--- src/rtl/sync_fifo_if.sv ---
// sync_fifo push/pop handshake bundle.
// SYNC_FIFO_ERR_EN adds the sticky error flag.
interface sync_fifo_if #(
    parameter int DATA_WIDTH = 32
);
    logic [DATA_WIDTH-1:0] data_write;
    logic                  write;
    logic                  full;
    logic                  almost_full;
    logic [DATA_WIDTH-1:0] data_read;
    logic                  next_read;
    logic                  empty;
`ifdef SYNC_FIFO_ERR_EN
    logic                  error;

    modport master (
        output data_write, write, next_read,
        input  full, almost_full, data_read, empty, error
    );
    modport slave (
        input  data_write, write, next_read,
        output full, almost_full, data_read, empty, error
    );
`else
    modport master (
        output data_write, write, next_read,
        input  full, almost_full, data_read, empty
    );
    modport slave (
        input  data_write, write, next_read,
        output full, almost_full, data_read, empty
    );
`endif
endinterface

--- src/rtl/sync_fifo.sv ---
// Single-clock first-word-fall-through FIFO, any NUM_SLOTS >= 2.
// SYNC_FIFO_ERR_EN adds a sticky overflow/underflow error flag.
module sync_fifo #(
    parameter int NUM_SLOTS     = 2,
    parameter int LOG_NUM_SLOTS = 1,
    parameter int DATA_WIDTH    = 32
) (
    input logic       clk,
    input logic       rst,
    sync_fifo_if.slave fifo
);
    localparam int CW = LOG_NUM_SLOTS + 1;
    localparam logic [LOG_NUM_SLOTS-1:0] LAST =
        LOG_NUM_SLOTS'(NUM_SLOTS - 1);
    localparam logic [CW-1:0] CNT_FULL = CW'(NUM_SLOTS);
    localparam logic [CW-1:0] CNT_AF   = CW'(NUM_SLOTS - 1);

    logic [DATA_WIDTH-1:0]    mem_q [NUM_SLOTS];
    logic [LOG_NUM_SLOTS-1:0] wr_ptr_q, wr_ptr_d;
    logic [LOG_NUM_SLOTS-1:0] rd_ptr_q, rd_ptr_d;
    logic [CW-1:0]            count_q, count_d;
    logic                     push, pop;
    logic                     full, empty;

    function automatic logic [LOG_NUM_SLOTS-1:0] nxt(
        input logic [LOG_NUM_SLOTS-1:0] p
    );
        // Explicit wrap: NUM_SLOTS need not be a power of two
        return (p == LAST) ? '0 : p + 1'b1;
    endfunction

    assign full  = (count_q == CNT_FULL);
    assign empty = (count_q == '0);

    assign push = fifo.write && (!full || fifo.next_read);
    assign pop  = fifo.next_read && !empty;

    assign fifo.full        = full;
    assign fifo.empty       = empty;
    assign fifo.almost_full = (count_q >= CNT_AF);
    assign fifo.data_read   = mem_q[rd_ptr_q];

    always_comb begin
        wr_ptr_d = push ? nxt(wr_ptr_q) : wr_ptr_q;
        rd_ptr_d = pop  ? nxt(rd_ptr_q) : rd_ptr_q;
        count_d  = count_q;
        unique case (1'b1)
            push && !pop: count_d = count_q + 1'b1;
            pop && !push: count_d = count_q - 1'b1;
            default:      count_d = count_q;
        endcase
    end

    always_ff @(posedge clk) begin
        if (!rst) begin
            wr_ptr_q <= '0;
            rd_ptr_q <= '0;
            count_q  <= '0;
        end else begin
            wr_ptr_q <= wr_ptr_d;
            rd_ptr_q <= rd_ptr_d;
            count_q  <= count_d;
        end
    end

    always_ff @(posedge clk) begin
        if (push) begin
            mem_q[wr_ptr_q] <= fifo.data_write;
        end
    end

`ifdef SYNC_FIFO_ERR_EN
    logic error_q, error_d;

    assign error_d = error_q
                   | (fifo.write && full && !fifo.next_read)
                   | (fifo.next_read && empty);
    assign fifo.error = error_q;

    always_ff @(posedge clk) begin
        if (!rst) begin
            error_q <= 1'b0;
        end else begin
            error_q <= error_d;
        end
    end
`endif
endmodule

--- src/flat_wrapper.sv ---
// flat-port wrapper written by rule: the top's interface ports become plain ports
module sync_fifo_flat 
#(
    parameter int NUM_SLOTS     = 2,
    parameter int LOG_NUM_SLOTS = 1,
    parameter int DATA_WIDTH    = 32
)
  (clk, rst, fifo_data_write, fifo_write, fifo_next_read, fifo_full, fifo_almost_full, fifo_data_read, fifo_empty);
  sync_fifo_if #(.DATA_WIDTH(DATA_WIDTH)) fifo_i ();
  input logic clk;
  input logic rst;
  input wire logic [$bits(fifo_i.data_write)-1:0] fifo_data_write;
  input wire logic [$bits(fifo_i.write)-1:0] fifo_write;
  input wire logic [$bits(fifo_i.next_read)-1:0] fifo_next_read;
  output wire logic [$bits(fifo_i.full)-1:0] fifo_full;
  output wire logic [$bits(fifo_i.almost_full)-1:0] fifo_almost_full;
  output wire logic [$bits(fifo_i.data_read)-1:0] fifo_data_read;
  output wire logic [$bits(fifo_i.empty)-1:0] fifo_empty;
  assign fifo_i.data_write = fifo_data_write;
  assign fifo_i.write = fifo_write;
  assign fifo_i.next_read = fifo_next_read;
  assign fifo_full = fifo_i.full;
  assign fifo_almost_full = fifo_i.almost_full;
  assign fifo_data_read = fifo_i.data_read;
  assign fifo_empty = fifo_i.empty;
  sync_fifo #(.NUM_SLOTS(NUM_SLOTS), .LOG_NUM_SLOTS(LOG_NUM_SLOTS), .DATA_WIDTH(DATA_WIDTH)) u_core (.clk(clk), .rst(rst), .fifo(fifo_i));
endmodule
--- config.mk ---
export PLATFORM = asap7
export DESIGN_NAME = sync_fifo_flat
export DESIGN_NICKNAME = d
export VERILOG_FILES = /design/src/rtl/sync_fifo_if.sv /design/src/rtl/sync_fifo.sv /design/src/flat_wrapper.sv
export SDC_FILE = /design/constraint.sdc
export NUM_CORES = 1
export LEC_CHECK = 0
export ABC_AREA = 0
export BUFFER_PORTS_ARGS = -buffer_cell BUFx2_ASAP7_75t_R
export CAP_MARGIN = 20
export CELL_PAD_IN_SITES_DETAIL_PLACEMENT = 1
export CELL_PAD_IN_SITES_GLOBAL_PLACEMENT = 2
export CORE_UTILIZATION = 32
export CORNER = WC
export DETAILED_ROUTE_END_ITERATION = 6
export PLACE_DENSITY_LB_ADDON = 0.1
export SYNTH_ARGS = -nofsm -noshare
export SYNTH_HDL_FRONTEND = slang
export SYNTH_SLANG_ARGS = --single-unit
--- constraint.sdc ---
# times in ps, capacitances in fF
create_clock -name clk -period 290 [get_ports clk]
set_input_delay 43.5 -clock clk [delete_from_list [all_inputs] [get_ports clk]]
set_output_delay 43.5 -clock clk [all_outputs]
set_load 2 [all_outputs]
# After elaboration in Yosys (flattened, before gate mapping)
# Memories as Yosys holds them, arrays and structs flattened. A register that Yosys moved wholly into a read port is not among the register bits.
# Index checks and enable logic that the tools add are counted.
[word_totals] register_bits=4 ramBits=64 input_bits=36 elab_cells=28 memories=1
[mem_list] name="u_core.mem_q" words=2 width=32 rd=1 rd_clocked_by_memory_dff=1 write_ports=1 line="sync_fifo.sv:18" text="logic [DATA_WIDTH-1:0] mem_q [NUM_SLOTS];"
[op_classes] add_sub_neg=4 magnitude_cmp=1 eq_ne=1 mux=7 n_reduce_logical=11
[ops] operator="two-way mux 1 bit" count=6
[ops] operator="logical AND 1 bit" count=4
[ops] operator="zero test 1 bit" count=4
[ops] operator="one-hot mux 2 bit (2 select lines)" count=1
[ops] operator="adder 1 bit, second input constant" count=2
[ops] operator="adder 2 x 1 -> 2 bit, second input constant" count=1
[ops] operator="equality test 2 bit, second input constant" count=1
[ops] operator=">= comparator 2 x 1 -> 1 bit, second input constant" count=1
[ops] operator="zero test 2 bit" count=1
[ops] operator="nonzero test 2 bit" count=1
[ops] operator="subtractor 2 x 1 -> 2 bit, second input constant" count=1
[ops] operator="logical OR 1 bit" count=1

# Longest topological paths before layout
[depth] depth_word=7 mapped_depth=7 depth_no_buf=4

# Worst setup path after synthesis
# OpenSTA, ideal clock, no wires.
[synth_path] kind="reg2reg" startpoint="register u_core.count_q[1]" endpoint="memory u_core.mem_q[1][10]" t_arrival_ps=300.5 setup_slack_ps=-38.7 path_stages_with_launch=6 path_buffers=1 path_cell_list="DFFHQNx1 > INVx1 > AO31x2 > BUFx3 > OR3x1 > OA21x2"
[synth_via] elab_chain_len=6
[synth_lines] item="start: declaration" line="sync_fifo.sv:21" text="logic [CW-1:0] count_q, count_d;"
[synth_lines] item="start signal: assignment" line="sync_fifo.sv:62" text="count_q <= count_d;"
[synth_lines] item="equality test 2 bit" line="sync_fifo.sv:32" text="assign full = (count_q == CNT_FULL);"
[synth_lines] item="zero test 1 bit" line="sync_fifo.sv:35" text="assign push = fifo.write && (!full || fifo.next_read);"
[synth_lines] item="logical OR 1 bit" line="sync_fifo.sv:35"
[synth_lines] item="logical AND 1 bit" line="sync_fifo.sv:35"
[synth_lines] item="two-way mux 1 bit" line="sync_fifo.sv:67" text="if (push) begin"
[synth_lines] item="two-way mux 1 bit (not written as such)" line="sync_fifo.sv:68" text="mem_q[wr_ptr_q] <= fifo.data_write;"
[synth_lines] item="end: declaration" line="sync_fifo.sv:18"
# No other way between the ends.

==> impl_results.md <==
- Commonest non-fill, non-tap cell in the layout: BUFx2
- Hpwl dp: approximately 650 µm
- Tcrit/Tclk final: 142%
- Worst skew pair latency: between 80 and 90 ps
- TritonCTS Buffers: 9
- Initial DRC Count: 66
- Final ANT Viol Nets: 0
- Worst setup margin: -121 ps
- Most frequent cells in the layout: BUFx2, OA21x2, DFFHQNx1
- Clock-pin slew on the worst setup and hold paths: 32 ps
- Post-synth top area share: 44.4%
- Drt total wl: between 1 and 1.5 mm
- Critical path type: flip-flop to primary output
- Cell Area, Synth: 45.3 µm²
- Via count: between 3000 and 4000
- DRT Pass-1 Iters: 4
- Synth warn: 1
- Clock root cell: BUFx4
- RSZ-0062 raised after global routing: yes
- CTS tree: done
- FMAX: 2430 MHz
- Pleak: 854 nW
- Post-synth cell types: 25
- Outcome: finished, violations left
- # diodes: 0
- Clock Path Buffers: 2
- Sequence of cells on the critical path: BUFx12f -> BUFx12f -> NAND2x1 -> OA21x2 -> BUFx2
- Synth async-reset ratio: 0%
- IO Pins: 71
- First-pass GRT wire length: roughly 1.6 mm
- Hold WS: around 10 ps
- Hold Crit Class: primary input to flip-flop
- Top Family by Delay on Critical Path: flip-flops
- Max-Cap Viols: 0
- Critical path arrival: between 300 and 400 ps
- Most frequent CP cell: BUFx12f
- Routed wire per std cell: 1.88 µm
- Worst Path Buf+Inv: 3
- Cell count after synthesis: 348
- Post-layout power: 0.678 mW
- Net Count, Synth: 384
- DIE WIDTH: about 14 µm
- Synth area leaders: DFFHQNx1, OA21x2, NAND2x1
- Max Fanout on Critical Path: 16
- Max stage delay cell, worst path: DFFHQNx3
- Slew at the pin closest to its max-slew limit: 95.6 ps
- Failing checks: negative setup slack
- Vias in the first global route: 3436
- Rows: 43
- Final hold violations: 0
- GRT Total Usage: 6.79%
- Clock tree sinks: 69
- Max transition margin: 70.1%
- Area Overhead vs Synth: 42.6%
- Worst VDD drop: about 3.1 mV
- Die area: 193 µm²
- Pin count of the biggest net entering global routing: 35
- Core ar.: about 140 µm²
- Crit-path max cell delay: 115 ps
- Die height: 13.9 µm
- Startpoint types: flip-flop
- CP required: 247 ps
- Grt ovf: 0
- Htree depth: 3
- Final Skew: roughly 4.7 ps
- Sequential area share after synthesis: 44.4%
- PwrDens: 10500 mW/mm²
- Yosys reg bits: 69
- Area leader, netlist: DFFHQNx1
- Final setup violation count: 104
- Initial Util: approximately 33%
- Port buffer count: 70
- Slew Limit Fails: 0
- Setup slack after placement: -28.9 ps
- Min cycle time layout: between 400 and 500 ps
- CP Capture Type: primary output
- GPL Wtd Cong: 0.498
- Number of nets in the layout: 525
- Average size of a mapped cell: 0.130 µm²
- Ys flop type: DFFHQNx1
- Share of cells above drive strength 1: 62.0%
- DRC viols: 0
- Fillers: 919
- Vias per cell: 5.92
repair_timing:
item | in CTS | in global routing
setup endpoints to repair | 102 | 103
setup buffers | 14 | 5
pin swaps | 31 | 14
gates resized for setup | 79 | 57
endpoints found under the hold margin | 34 | 0
hold buffers | 31 | 0
cloned | 10 | 4
registers in the layout (all words and copies together) (netlist names), named ones only:
register,flops
u_core.wr_ptr_q,1
u_core.mem_q,64
u_core.rd_ptr_q,1
u_core.count_q,2
synthesized netlist by cell type, types with 2 or more instances:
cell	n
DFFHQNx1	69
OA21x2	67
INVx1	39
NAND2x1	35
OR3x1	35
NOR2x1	30
AO21x2	27
BUFx2	11
BUFx3	8
AO21x1	6
BUFx12f	4
AND3x1	3
AND2x2	2
stage by stage:
step | setup TNS (ps) | std cells | util, % | cell area (µm²)
5_1_grt | -8428 | 578 | 47.1 | 64.6
4_1_cts | -6806 | 572 | 45.2 | 62.0
3_3_place_gp | -1718 | 504 | 38.5 | 52.9
3_5_place_dp | -1902 | 504 | 38.5 | 52.9
6_report | -7279 | 578 | 47.1 | 64.6
2_1_floorplan | -1480 | 348 | - | 45.5
layout make-up:
| cell class | count | area [µm²] | area share [%] |
|---|---|---|---|
| multi-input combinational | 214 | 22.5 | 34.7 |
| sequential | 69 | 20.2 | 31.2 |
| timing repair buffer | 155 | 16.3 | 25.2 |
| tap | 86 | 2.51 | 3.88 |
| inverter | 40 | 1.79 | 2.77 |
| clock buffer | 13 | 1.39 | 2.14 |
| clock inverter | 1 | 0.0729 | 0.113 |
tightest hold or removal path: cells and delay by family:
| family | cells | cell delay (ps) |
|---|---|---|
| simple gates | 1 | 25 |
| buf+inv | 2 | 56 |
where the power goes:
| part | switching [mW] | internal [mW] | total, mW |
|---|---|---|---|
| Sequential | 0.0233 | 0.282 | 0.306 |
| Clock | 0.0743 | 0.0661 | 0.140 |
| Combinational | 0.0931 | 0.138 | 0.231 |
| Total | 0.191 | 0.486 | 0.678 |
logic make-up after synthesis:
kind of cell           count (synthesis)  share of synthesized area [%]
AO/OA/AOI/OAI                        104                           23.8
XOR/XNOR                               1                          0.354
flip-flops                            69                           44.4
AND/OR/NAND/NOR                      109                           21.4
buffers and inverters                 65                           10.1
metal layers:
metal | global-route usage, % | vias up | wire length, µm
M1 | - | 1411 | -
M2 | 15.1 | 1838 | 482
M3 | 13.1 | 122 | 502
M4 | 2.17 | 52 | 50
M5 | 3.00 | 0 | 50
M6 | 0 | 0 | 0
M7 | 0 | - | 0
path summary, 6_finish.rpt:
kind / startpoint / to / cells past startpoint / slack [ps]
worst max-delay path: flip-flop / fifo_data_read[30] / 5 / -121
worst min-delay path: rst / flip-flop / 3 / 10
worst max register to register: u_core.count_q[1]$_SDFFE_PN0P_ / u_core.mem_q[1][12]$_DFFE_PP_ / 8 / -65
worst min register to register: u_core.mem_q[1][29]$_DFFE_PP_ / u_core.mem_q[1][29]$_DFFE_PP_ / 2 / 101
Note: power is estimated with default switching activity, not from simulation.
